===== src/rtl/pong_round_ctrl.sv =====
// Pong round sequencer: idle/serve/play/point/game-over phases, movement tick
// generation and score keeping for both players.
module pong_round_ctrl #(
  parameter int unsigned TICK_DIV    = 1250000,
  parameter int unsigned SERVE_TICKS = 60,
  parameter int unsigned WIN_SCORE   = 5
) (
  input  logic       CLK,
  input  logic       RST,
  input  logic       START,
  input  logic       MISS_L,
  input  logic       MISS_R,
  output logic       TICK,
  output logic       PADDLE_RST,
  output logic       BALL_RST,
  output logic       PLAY_EN,
  output logic       SERVE_DIR,
  output logic [3:0] SCORE_L,
  output logic [3:0] SCORE_R,
  output logic [1:0] WINNER,
  output logic [2:0] STATE
);

  localparam int unsigned DIV_W = $clog2(TICK_DIV);
  localparam logic [DIV_W-1:0] DIV_MAX = DIV_W'(TICK_DIV - 1);
  localparam logic [7:0]       SERVE_LOAD = 8'(SERVE_TICKS);
  localparam logic [3:0]       WIN = 4'(WIN_SCORE);

  typedef enum logic [2:0] {
    S_IDLE     = 3'd0,
    S_SERVE    = 3'd1,
    S_PLAY     = 3'd2,
    S_POINT    = 3'd3,
    S_GAMEOVER = 3'd4
  } state_t;

  state_t           state, state_nxt;
  logic [DIV_W-1:0] div_cnt, div_nxt;
  logic [7:0]       serve_cnt, serve_nxt;
  logic [3:0]       score_l_nxt, score_r_nxt;
  logic [1:0]       winner_nxt;
  logic             serve_dir_nxt;
  logic             start_q, start_edge;
  logic             tick_nxt, paddle_rst_nxt, ball_rst_nxt, play_en_nxt;

  assign start_edge = START & ~start_q;
  assign STATE      = state;

  always_comb begin
    // NOTE: every combinational output gets a default first so no path can infer a latch.
    state_nxt     = state;
    serve_nxt     = serve_cnt;
    score_l_nxt   = SCORE_L;
    score_r_nxt   = SCORE_R;
    winner_nxt    = WINNER;
    serve_dir_nxt = SERVE_DIR;
    div_nxt       = (div_cnt == DIV_MAX) ? '0 : div_cnt + DIV_W'(1);

    case (state)
      S_IDLE: begin
        score_l_nxt = '0;
        score_r_nxt = '0;
        winner_nxt  = 2'b00;
        if (start_edge) begin
          state_nxt = S_SERVE;
          serve_nxt = SERVE_LOAD;
        end
      end
      S_SERVE: begin
        // The zero test uses the registered count, so a zero load still spends one cycle here.
        if (serve_cnt == 8'd0) state_nxt = S_PLAY;
        else if (TICK)         serve_nxt = serve_cnt - 8'd1;
      end
      S_PLAY: begin
        if (MISS_L && MISS_R) begin
          state_nxt = S_SERVE;
          serve_nxt = SERVE_LOAD;
        end else if (MISS_R) begin
          if (SCORE_L < WIN) score_l_nxt = SCORE_L + 4'd1;
          serve_dir_nxt = 1'b1;
          state_nxt     = S_POINT;
        end else if (MISS_L) begin
          if (SCORE_R < WIN) score_r_nxt = SCORE_R + 4'd1;
          serve_dir_nxt = 1'b0;
          state_nxt     = S_POINT;
        end
      end
      S_POINT: begin
        if (SCORE_L == WIN) begin
          state_nxt  = S_GAMEOVER;
          winner_nxt = 2'b01;
        end else if (SCORE_R == WIN) begin
          state_nxt  = S_GAMEOVER;
          winner_nxt = 2'b10;
        end else begin
          state_nxt = S_SERVE;
          serve_nxt = SERVE_LOAD;
        end
      end
      S_GAMEOVER: begin
        if (start_edge) begin
          state_nxt     = S_SERVE;
          serve_nxt     = SERVE_LOAD;
          score_l_nxt   = '0;
          score_r_nxt   = '0;
          winner_nxt    = 2'b00;
          serve_dir_nxt = 1'b1;
        end
      end
      default: state_nxt = S_IDLE;
    endcase

    // Outputs are decoded from the next state and registered, so they never glitch.
    tick_nxt       = (div_nxt == DIV_MAX);
    paddle_rst_nxt = (state_nxt == S_IDLE) || (state_nxt == S_POINT) ||
                     (state_nxt == S_GAMEOVER);
    ball_rst_nxt   = (state_nxt != S_PLAY);
    play_en_nxt    = (state_nxt == S_PLAY);
  end

  always_ff @(posedge CLK) begin
    // NOTE: sequential state uses non-blocking assignments; reset here is synchronous.
    if (RST) begin
      state      <= S_IDLE;
      div_cnt    <= '0;
      serve_cnt  <= 8'd0;
      start_q    <= 1'b0;
      TICK       <= 1'b0;
      PADDLE_RST <= 1'b1;
      BALL_RST   <= 1'b1;
      PLAY_EN    <= 1'b0;
      SERVE_DIR  <= 1'b1;
      SCORE_L    <= 4'd0;
      SCORE_R    <= 4'd0;
      WINNER     <= 2'b00;
    end else begin
      state      <= state_nxt;
      div_cnt    <= div_nxt;
      serve_cnt  <= serve_nxt;
      start_q    <= START;
      TICK       <= tick_nxt;
      PADDLE_RST <= paddle_rst_nxt;
      BALL_RST   <= ball_rst_nxt;
      PLAY_EN    <= play_en_nxt;
      SERVE_DIR  <= serve_dir_nxt;
      SCORE_L    <= score_l_nxt;
      SCORE_R    <= score_r_nxt;
      WINNER     <= winner_nxt;
    end
  end

endmodule


===== config.mk =====
export PLATFORM = ihp-sg13g2
export DESIGN_NAME = pong_round_ctrl
export DESIGN_NICKNAME = d
export VERILOG_FILES = /design/src/rtl/pong_round_ctrl.sv
export SDC_FILE = /design/constraint.sdc
export NUM_CORES = 1
export LEC_CHECK = 0
export ABC_CLOCK_PERIOD_IN_PS = 1600
export CORE_MARGIN = 17
export CORE_UTILIZATION = 28
export CTS_CLUSTER_SIZE = 6
export DETAILED_ROUTE_END_ITERATION = 6
export DONT_BUFFER_PORTS = 1
export GPL_TIMING_DRIVEN = 0
export PLACE_DENSITY = 0.38
export SLEW_MARGIN = 20
export SYNTH_ARGS = -nofsm -noshare
export SYNTH_HDL_FRONTEND = slang
export SYNTH_SLANG_ARGS = --single-unit

===== constraint.sdc =====
create_clock -name CLK -period 1.6 [get_ports CLK]
set_input_delay 0.08 -clock CLK [delete_from_list [all_inputs] [get_ports CLK]]
set_output_delay 0.08 -clock CLK [all_outputs]
set_load 0.02 [all_outputs]

# After elaboration in Yosys (flattened, before gate mapping)
# Index checks and enable logic that the tools add are counted.
[classes]
add_sub_neg = 4
multipliers = 0
div = 0
n_lt_le_gt_ge = 2
eq_ne = 27
shifts = 0
n_mux = 35
bitwise_logic = 2
reduce_logical = 16
[op_table]
columns = ["cell", "n"]
rows = [
  ["two-way mux 8 bit", 6],
  ["== test 21 bit, second input constant", 2],
  ["two-way mux 4 bit", 8],
  ["one-hot mux 8 bit (4 select lines)", 1],
  ["!= test 2 bit, second input constant", 12],
  ["one-hot mux 4 bit (3 select lines)", 2],
  ["adder 21 x 1 -> 21 bit, second input constant", 1],
  ["two-way mux 21 bit", 1],
  ["two-way mux 3 bit", 7],
  ["== test 3 x 2 -> 1 bit, second input constant", 4],
  ["one-hot mux 3 bit (4 select lines)", 1],
  ["adder 4 x 1 -> 4 bit, second input constant", 2],
  ["== test 4 x 3 -> 1 bit, second input constant", 2],
  ["logical NOT 8 bit", 1],
  ["< comparator 4 x 3 -> 1 bit, second input constant", 2],
  ["subtractor 8 x 1 -> 8 bit, second input constant", 1],
  ["AND reduction 7 bit", 1],
  ["== test 3 bit, second input constant", 2],
  ["logical NOT 3 bit", 2],
  ["two-way mux 2 bit", 3],
  ["!= test 3 bit, second input constant", 2],
  ["one-hot mux 2 bit (3 select lines)", 1],
  ["AND reduction 6 bit", 1],
  ["nonzero test 3 bit", 2],
  ["15 further kinds", 19],
]
[word_totals]
reg_bits = 48
latch_bits = 0
ram_bits = 0
mem_bits_ro = 0
in_bits = 5
output_inout_bits = 18
elab_cells = 98
n_memories = 0

# Longest topological paths before layout
# Gate-level depths: netlist of run 1.
[logic_depth]
ltp_word = 7
mapped_depth = 7
mapped_depth_nobuf = 6

# Worst setup path before layout of run 1
# No wires, ideal clock.
[synth_path]
kind = "flip-flop to flip-flop"
from = "register state[1] (netlist: STATE[1])"
to = "register serve_cnt[5]"
setup_ns = 0.138
arrival_time_ns = 1.145
t_required_ns = 1.462
setup_slack_ns = 0.317
stages_incl_launch_ff = 7
path_buffers = 0
period_less_slack_ns = 1.283
cell_sequence = "dfrbpq_1 nor2b_2 and2_1 a22oi_1 nand3_1 a21o_1 a221oi_1"
[synth_between]
elab_chain_len = 4
word_cells_on_any_way = 15
classes_between = "eq/ne: 10; mux: 1; reduce/logical: 4"
[synth_lines]
columns = ["element", "line_no", "source"]
rows = [
  ["start, declared", "37", "state_t state, state_nxt;"],
  ["start signal, assigned", "137", "state <= state_nxt;"],
  ["== test 3 bit / logical NOT 3 bit (equally long branches)", "59", "case (state)"],
  ["OR reduction 2 bit (no line)", "--", ""],
  ["!= test 2 x 1 -> 1 bit (no line) / nonzero test 4 bit (equally long branches)", "--", ""],
  ["AND reduction 7 bit (no line)", "--", ""],
  ["end signal, assigned", "139", "serve_cnt <= serve_nxt;"],
  ["end, declared", "39", "logic [7:0] serve_cnt, serve_nxt;"],
]
# Several ways; a longest one is shown, not always the timed one.
# A chain may end at the register's enable or synchronous reset.

# Worst setup path in the final report of run 1
[layout_path]
from = "register state[1] (netlist: STATE[1])"
to = "register serve_cnt[6]"
# The elaborated chain is that of the path after synthesis.

==> flow_metrics.py, run 1 <==
metrics = {
    "run_status": {
        "status": "finished, final reports clean",
    },
    "detailed_routing": {
        "dr.pass1.iters": 4,
        "drt_wl_total_um": 7960,
        "wl_per_cell_um": 23.4,
        "metal4WireLength_um": 63,
        "metal2Wirelength_um": 4240,
        "drtIter0Drc": 87,
        "vias": 1942,
        "ant_nets": 0,
        "drcViolationCount": 0,
        "wl_metal3_um": 3660,
        "drt-vias-per-instance": 5.70,
    },
    "layout": {
        "drive_above_1_share_pct": 6.74,
        "final_common_cell": "tiehi",
        "nets": 348,
        "most-common-layout-cells": "tiehi, dfrbpq_1, nor2_1",
        "areaGrowthSynthToFinish_pct": 13.8,
        "utilization_pct": 32.5,
        "postLayoutCellArea_um2": 5110,
        "n_fill_cell": 1062,
        "n_antenna_cell": 0,
    },
    "global_routing": {
        "grt_pass1_wl_um": 13000,
        "grt.total_usage_pct": 4.48,
        "grt-ovfl-total": 0,
        "grt_max_degree": 9,
        "grt_antenna_before_repair": 0,
        "grt_pass1_vias": 2002,
    },
    "synth": {
        "synth-simple-area-share_pct": 27.4,
        "synth_compound_area_share_pct": 9.93,
        "yosysUniqueCellTypes": 32,
        "synth_mux_area_share_pct": 1.21,
        "ys_ff_latch": 48,
        "yosysSeqAreaShare_pct": 52.3,
        "syn_inst": 269,
        "synthXorXnorAreaFrac_pct": 6.14,
        "syn_area_um2": 4490,
        "ys_warn_count": 1,
        "avgSynthCellArea_um2": 16.7,
        "synth_comb_area_leader": "simple AND/OR/NAND/NOR gates",
    },
    "clock_network": {
        "clk_latency_ns": 0.23,
        "clockRootBuffer": "buf_4",
        "clock-sinks": 48,
        "htree_num_levels": 3,
        "cts_tree": "built",
        "clk_pin_slew_ns": 0.05,
        "ctsLongestPathBuffers": 2,
        "numCtsBuffers": 9,
    },
    "min_path": {
        "hp-class": "primary input to flip-flop",
    },
    "die": {
        "core.rowCount": 33,
        "die_x_um": 161,
        "initial_core_util_pct": 28.5,
        "core-area_um2": 15700,
        "tap_cells": 0,
        "die_area_um2": 25800,
        "ios": 23,
        "die_h_um": 161,
    },
    "power_and_ir_drop": {
        "power_density_nw_per_um2": 499,
        "ir_worst_vdd_mv": 5.32,
        "leakagePower_nw": 673,
    },
    "timing": {
        "fin_worst_skew_ns": 0.00630,
        "worstMarginPinSlew_ns": 0.280,
        "hold_ws_ns": 0.0465,
        "fmax_mhz": 700,
        "period_share_pct": 89.3,
        "slew_viol_final": 0,
        "finalHoldViolations": 0,
        "rsz0062_at_grt": "false",
        "drv_fanout": 0,
        "slew_headroom_pct": 88.8,
        "finalSetupViolCount": 0,
        "fin_crit_ns": 1.43,
    },
    "placed_design": {
        "place_congestion": 0.448,
        "port_buffers": 0,
        "dp_hpwl_um": 5940,
        "post_dp_cell_area_um2": 4880,
    },
    "worst_setup_path": {
        "crit_required_ns": 1.70,
        "crit_fanout": 6,
        "critPathKind": "flip-flop to flip-flop",
        "r2r_slack_ns": 0.17,
        "cp-start-kind": "flip-flop",
        "cp.arrival_ns": 1.53,
        "end_kind": "flip-flop",
    },
    "job": {
        "max_cap_violations": 0,
    },
}
[synth_stat cells, drive strengths merged]
cell / count / area (µm²)
a21o: 5 / 63.5
a21oi: 16 / 145
a221oi: 4 / 58.1
a22oi: 4 / 43.4
and2: 10 / 90.7
and3: 5 / 63.5
and4: 4 / 59.9
buf: 8 / 61.7
dfrbpq: 48 / 2350
inv: 12 / 65.3
mux2: 3 / 54.4
nand2: 19 / 138
nand2b: 9 / 81.6
nand3: 12 / 109
nand3b: 3 / 38.1
nand4: 7 / 76.2
nor2: 36 / 269
nor2b: 11 / 103
nor3: 10 / 98.0
nor4: 6 / 76.2
o21ai: 15 / 136
or3: 2 / 27.2
tiehi: 1 / 7.26
xnor2: 7 / 102
xor2: 12 / 174
[critical path, stage by stage (launching register included)]
cell and delay [ns]:
dfrbpq_1 0.32, nor2b_2 0.20, and2_1 0.18, a22oi_1 0.15
nand3_1 0.09, buf_2 0.10, buf_1 0.10, o21ai_1 0.08
a21oi_1 0.08
[logic make-up after synthesis]
group,after synthesis
DFF,48
and+or+nand+nor,134
other,1
buffers and inverters,20
xor gates and xnor gates,19
AOI/OAI and AO/OA,44
muxes,3
[report_power, final]
| group | internal [W] | total, W | switching, W |
|---|---|---|---|
| combinational | 0.000132 | 0.000321 | 0.000189 |
| clock | 0.000207 | 0.000471 | 0.000263 |
| sequential | 0.00170 | 0.00176 | 0.0000568 |
[final cells by class]
class	count	area, µm²	area share, %
Tie cell	48	348	6.81
Buffer	8	61.7	1.21
Multi-Input combinational cell	200	2020	39.5
Timing Repair Buffer	16	136	2.66
Clock buffer	9	131	2.56
Sequential cell	48	2350	46.0
Inverter	12	65.3	1.28
[flip-flops by register name (all words and copies together) (netlist names)]
register,flops
serve_cnt,8
WINNER,2
SERVE_DIR,1
BALL_RST,1
STATE,3
PLAY_EN,1
PADDLE_RST,1
TICK,1
SCORE_R,4
SCORE_L,4
start_q,1
div_cnt,21
[what timing repair did]
action,4_1_cts,5_1_grt
pin swaps,1,3
setup endpoints to repair,4,10
gates resized for setup,0,2
setup buffers,3,6
hold endpoints to repair,1,0
hold buffers,1,0
[path summary, 6_finish.rpt]
path,startpoint,endpoint,depth (start not counted)
worst max-delay path,STATE[1],serve_cnt[6],8
worst min-delay path,RST,div_cnt[4],3
worst max register to register,STATE[1],serve_cnt[6],8
worst min register to register,serve_cnt[7],serve_cnt[7],2
[layer usage]
| metal | part of all wire, % | track usage [%] |
|---|---|---|
| Metal5 | 0 | 0 |
| Metal4 | 0.79 | 0 |
| Metal3 | 46 | 7.21 |
| Metal2 | 53 | 11.2 |
[metrics by stage]
| stage | setup WS, ns | TNS, ns | cells | power, W |
|---|---|---|---|---|
| after detailed placement | -0.119 | -0.343 | 322 | 0.00209 |
| final | 0.171 | 0 | 341 | 0.00255 |
| after global placement | -0.128 | -0.360 | 316 | 0.00208 |
| after floorplan | 0.317 | 0 | 316 | 0.00201 |
| after global routing | 0.00954 | 0 | 341 | 0.00269 |
| after CTS | 0.0262 | 0 | 335 | 0.00258 |
Power figures use the tool's default switching activity.
==> run 2: changes to the inputs <==
- ABC_CLOCK_PERIOD_IN_PS: 1600 -> 1460
- REMOVE_ABC_BUFFERS: default -> 1
- clock period: 1.6 -> 1.46 ns (I/O delays scaled with it)
==> flow_metrics.py, run 2 (synthesized netlist as in run 1, its figures left out) <==
metrics = {
    "timing": {
        "slew_headroom_pct": 89.4,
        "drv_fanout": 0,
        "worstMarginPinSlew_ns": 0.267,
        "fin_worst_skew_ns": 0.00528,
        "fin_crit_ns": 1.35,
        "finalHoldViolations": 32,
        "fmax_mhz": 739,
        "period_share_pct": 92.7,
        "slew_viol_final": 0,
        "hold_ws_ns": -0.106,
        "finalSetupViolCount": 0,
    },
    "worst_setup_path": {
        "timing.rr.start": "div_cnt[2]",
        "crit_required_ns": 1.57,
        "startpoint": "div_cnt[2]",
        "cp-start-kind": "flip-flop",
        "end_kind": "flip-flop",
        "crit_fanout": 6,
        "cp.arrival_ns": 1.47,
        "critPathKind": "flip-flop to flip-flop",
    },
    "die": {
        "ios": 23,
        "core.rowCount": 33,
        "tap_cells": 0,
        "die_h_um": 161,
        "initial_core_util_pct": 28.5,
        "die_x_um": 161,
        "die_area_um2": 25800,
        "core-area_um2": 15700,
    },
    "layout": {
        "drive_above_1_share_pct": 8.72,
        "n_antenna_cell": 0,
        "largest-register": "div_cnt",
        "largest_reg_flops": 21,
        "areaGrowthSynthToFinish_pct": 16.2,
        "most-common-layout-cells": "tiehi, dfrbpq_1, nor2_1",
        "final_common_cell": "tiehi",
        "utilization_pct": 33.1,
        "nets": 351,
        "largestRegisters": "div_cnt: 21 flops, serve_cnt: 8 flops",
    },
    "detailed_routing": {
        "vias": 1960,
        "wl_per_cell_um": 23.0,
        "drtIter0Drc": 95,
        "drt_wl_total_um": 7930,
        "dr.pass1.iters": 4,
        "drcViolationCount": 0,
        "ant_nets": 0,
        "drt-vias-per-instance": 5.70,
    },
    "run_status": {
        "status": "finished with violations",
        "violations": "negative hold slack",
    },
    "clock_network": {
        "clk_pin_slew_ns": 0.05,
        "clock-sinks": 48,
        "htree_num_levels": 3,
        "ctsLongestPathBuffers": 2,
        "clockRootBuffer": "buf_4",
        "cts_tree": "built",
        "numCtsBuffers": 9,
        "clk_latency_ns": 0.23,
    },
    "min_path": {
        "hp-class": "primary input to flip-flop",
        "min-delay-start": "RST",
    },
    "global_routing": {
        "grt.total_usage_pct": 4.40,
        "grt_max_degree": 39,
        "grt_antenna_before_repair": 0,
        "grt-ovfl-total": 0,
        "grt_pass1_wl_um": 12800,
        "grt_pass1_vias": 1999,
    },
    "power_and_ir_drop": {
        "p_int_w": 0.00225,
        "leakagePower_nw": 668,
        "power_frac_comb_pct": 12.9,
        "p_total_w": 0.00282,
        "seq_power_share_pct": 68.3,
        "p_switching_w": 0.000572,
        "sw_frac_of_total_pct": 20.3,
        "clkPwrFrac_pct": 18.7,
        "power_density_nw_per_um2": 541,
        "ir_worst_vdd_mv": 3.17,
    },
    "placed_design": {
        "port_buffers": 0,
        "dp_hpwl_um": 5420,
        "place_congestion": 0.438,
    },
    "job": {
        "max_cap_violations": 0,
    },
}
-- run 2: changes by cell type in the layout (fill, tap and decap cells not counted), sizes merged --
cell and delta:
buf -5, dlygate4sd3 +8
-- run 2: metal layers --
metal	GRT usage (%)	up-vias	routed length (µm)
Metal5	0	-	0
Metal4	0	0	215
Metal3	6.97	32	3490
Metal2	11.1	859	4220
Metal1	-	1069	-
-- run 2: timing repair --
action	in CTS	in global routing
pin swaps	4	8
endpoints found under the setup margin	12	22
setup buffers	6	10
gates resized for setup	2	10
hold buffers	8	1
endpoints found under the hold margin	32	29
-- run 2: through the flow --
stage | instance area [µm²] | setup slack (ns) | TNS [ns] | cells
after floorplan | 4770 | 0.177 | 0 | 308
after global placement | 4770 | -0.293 | -1.60 | 308
after detailed placement | 4790 | -0.315 | -1.77 | 310
after CTS | 5110 | 0.00477 | 0 | 333
after global routing | 5220 | -0.00280 | -0.00280 | 344
final | 5220 | 0.107 | 0 | 344
-- run 2: path summary, 6_finish.rpt --
kind                                     end  depth (start not counted)  slack [ns]
worst max-delay path                    TICK                          6        0.11
worst min-delay path             div_cnt[10]                          1       -0.11
worst max register to register          TICK                          6        0.11
worst min register to register  serve_cnt[7]                          2        0.28
-- run 2: cell type report --
class | count | area, µm²
clock buffer | 9 | 131
fill | 1060 | 10500
inverter | 12 | 67.1
multi-input combinational | 200 | 2030
sequential | 48 | 2360
tie | 48 | 348
timing repair buffer | 27 | 285
-- run 2: power by group through the flow --
stage | sequential [W] | combinational, W | clock [W]
floorplan | 0.00194 | 0.000251 | 0
global placement | 0.00195 | 0.000313 | 0
detailed placement | 0.00195 | 0.000314 | 0
CTS | 0.00193 | 0.000344 | 0.000562
global route | 0.00193 | 0.000419 | 0.000617
finish | 0.00193 | 0.000366 | 0.000529
-- run 2: critical path, stage by stage, from the launching register on --
cell	delay, ns
dfrbpq_1	0.24
and4_2	0.26
nand3_1	0.15
nor2_2	0.11
mux2_1	0.18
nor4_1	0.15
nor2b_1	0.14
==> run 3: changes to the inputs <==
- CORE_MARGIN: 17 -> default
==> flow_metrics.py, run 3 (synthesized netlist as in run 1, its figures left out) <==
metrics = {
    "timing": {
        "fin_crit_ns": 1.36,
        "fmax_mhz": 736,
        "drv_fanout": 0,
        "setup_tns_ns": 0,
        "finalHoldViolations": 29,
        "hold_ws_ns": -0.105,
        "finalSetupViolCount": 0,
        "slew_viol_final": 0,
        "period_share_pct": 93.0,
        "finalWorstSetupSlack_ns": 0.102,
        "worstMarginPinSlew_ns": 0.276,
        "slew_headroom_pct": 89.0,
        "fin_worst_skew_ns": 0.00273,
    },
    "run_status": {
        "status": "finished with violations",
        "violations": "negative hold slack",
    },
    "global_routing": {
        "grt_pass1_wl_um": 13000,
        "grt_max_degree": 39,
        "grt.total_usage_pct": 4.45,
        "grt_pass1_vias": 2001,
        "grt-ovfl-total": 0,
        "grt_antenna_before_repair": 0,
    },
    "layout": {
        "n_antenna_cell": 0,
        "areaGrowthSynthToFinish_pct": 17.5,
        "largest-register": "div_cnt",
        "multi_input_area_um2": 2030,
        "seq_area_um2": 2360,
        "drive_above_1_share_pct": 8.62,
        "n_fill_cell": 1062,
        "final_common_cell": "tiehi",
        "nets": 355,
        "utilization_pct": 33.5,
        "largest_reg_flops": 21,
        "most-common-layout-cells": "tiehi, dfrbpq_1, nor2_1",
        "largestRegisters": "div_cnt: 21 flops, serve_cnt: 8 flops",
    },
    "job": {
        "max_cap_violations": 0,
    },
    "clock_network": {
        "clock-sinks": 48,
        "ctsLongestPathBuffers": 2,
        "htree_num_levels": 3,
        "clockRootBuffer": "buf_4",
        "cts_tree": "built",
        "clk_latency_ns": 0.23,
        "clk_pin_slew_ns": 0.05,
        "numCtsBuffers": 9,
    },
    "power_and_ir_drop": {
        "leakagePower_nw": 665,
        "power_frac_comb_pct": 13.3,
        "p_switching_w": 0.000572,
        "seq_power_share_pct": 68.0,
        "sw_frac_of_total_pct": 20.2,
        "clkPwrFrac_pct": 18.7,
        "ir_worst_vdd_mv": 4.65,
        "power_density_nw_per_um2": 536,
        "p_int_w": 0.00226,
    },
    "detailed_routing": {
        "drt_wl_total_um": 8040,
        "wl_per_cell_um": 23.1,
        "dr.pass1.iters": 4,
        "ant_nets": 0,
        "vias": 1964,
        "drcViolationCount": 0,
        "wl_metal3_um": 3510,
        "drt-vias-per-instance": 5.64,
        "metal2Wirelength_um": 4400,
        "metal4WireLength_um": 132,
        "drtIter0Drc": 84,
    },
    "min_path": {
        "hp-class": "primary input to flip-flop",
    },
    "worst_setup_path": {
        "crit_required_ns": 1.58,
        "end_kind": "flip-flop",
        "critPathKind": "flip-flop to flip-flop",
        "crit_fanout": 8,
        "critical_path_buf_inv_count": 2,
        "slowest_delay_ns": 0.38,
        "cp.arrival_ns": 1.48,
        "cp_slowest_cell": "dlygate4sd3_1",
        "cp-start-kind": "flip-flop",
        "critPathTopFamily": "buffers and inverters",
        "crit_chain": "nor2_2 > nand3_1 > buf_1 > a21oi_1 > dlygate4sd3_1 > o21ai_1",
    },
    "placed_design": {
        "port_buffers": 0,
        "place_congestion": 0.438,
        "place_ws_ns": -0.343,
        "dp_hpwl_um": 5510,
    },
    "die": {
        "initial_core_util_pct": 28.5,
        "die_area_um2": 26100,
        "die_h_um": 162,
        "core.rowCount": 33,
        "tap_cells": 0,
        "die_x_um": 162,
        "ios": 23,
        "core-area_um2": 15700,
    },
}
==> run 3: changes by cell type in the layout (fill, tap and decap cells not counted), sizes merged <==
cell         change
dlygate4sd3      +2
buf              +2
==> run 3: power by group through the flow <==
| stage | Clock, W | Combinational, W | Sequential (W) |
|---|---|---|---|
| floorplan | 0 | 0.000251 | 0.00194 |
| global placement | 0 | 0.000311 | 0.00195 |
| detailed placement | 0 | 0.000316 | 0.00195 |
| CTS | 0.000566 | 0.000347 | 0.00193 |
| global route | 0.000623 | 0.000420 | 0.00193 |
| finish | 0.000530 | 0.000375 | 0.00193 |
==> run 3: worst paths after layout <==
check                      end  slack (ns)  depth (start not counted)         start
setup / recovery     SERVE_DIR        0.10                          6      STATE[1]
hold / removal       WINNER[1]       -0.11                          1           RST
setup reg to reg     SERVE_DIR        0.10                          6      STATE[1]
hold reg to reg   serve_cnt[7]        0.28                          2  serve_cnt[7]
==> run 3: repair_timing <==
item,in CTS,in global routing
gates resized for setup,2,7
endpoints found under the setup margin,12,29
hold buffers,9,2
pin swaps,4,5
hold endpoints to repair,38,26
gates cloned,0,0
setup buffers,6,12
==> run 3: final cells by class <==
class	instances	share of cell area, %
repair buffers	31	6.60
multi-input cells	200	38.5
flip-flops and latches	48	44.6
inverters	12	1.24
clock buffers	9	2.47
tie cells	48	6.60
==> run 3: stage by stage <==
stage                     total power [W]  hold slack (ns)  cells  cell area, µm²
after global placement            0.00226            0.151    308            4770
final                             0.00283           -0.105    348            5280
after detailed placement          0.00227            0.152    310            4790
after floorplan                   0.00219            0.126    308            4770
after CTS                         0.00284           -0.102    334            5120
after global routing              0.00298           -0.115    348            5280
==> run 3: per-layer routing <==
metal,part of all wire [%],track usage (%),up-vias
Metal2,55,11.3,868
Metal4,1.6,0,0
Metal3,44,7.01,21
Metal5,0,0,-
Metal1,-,-,1075
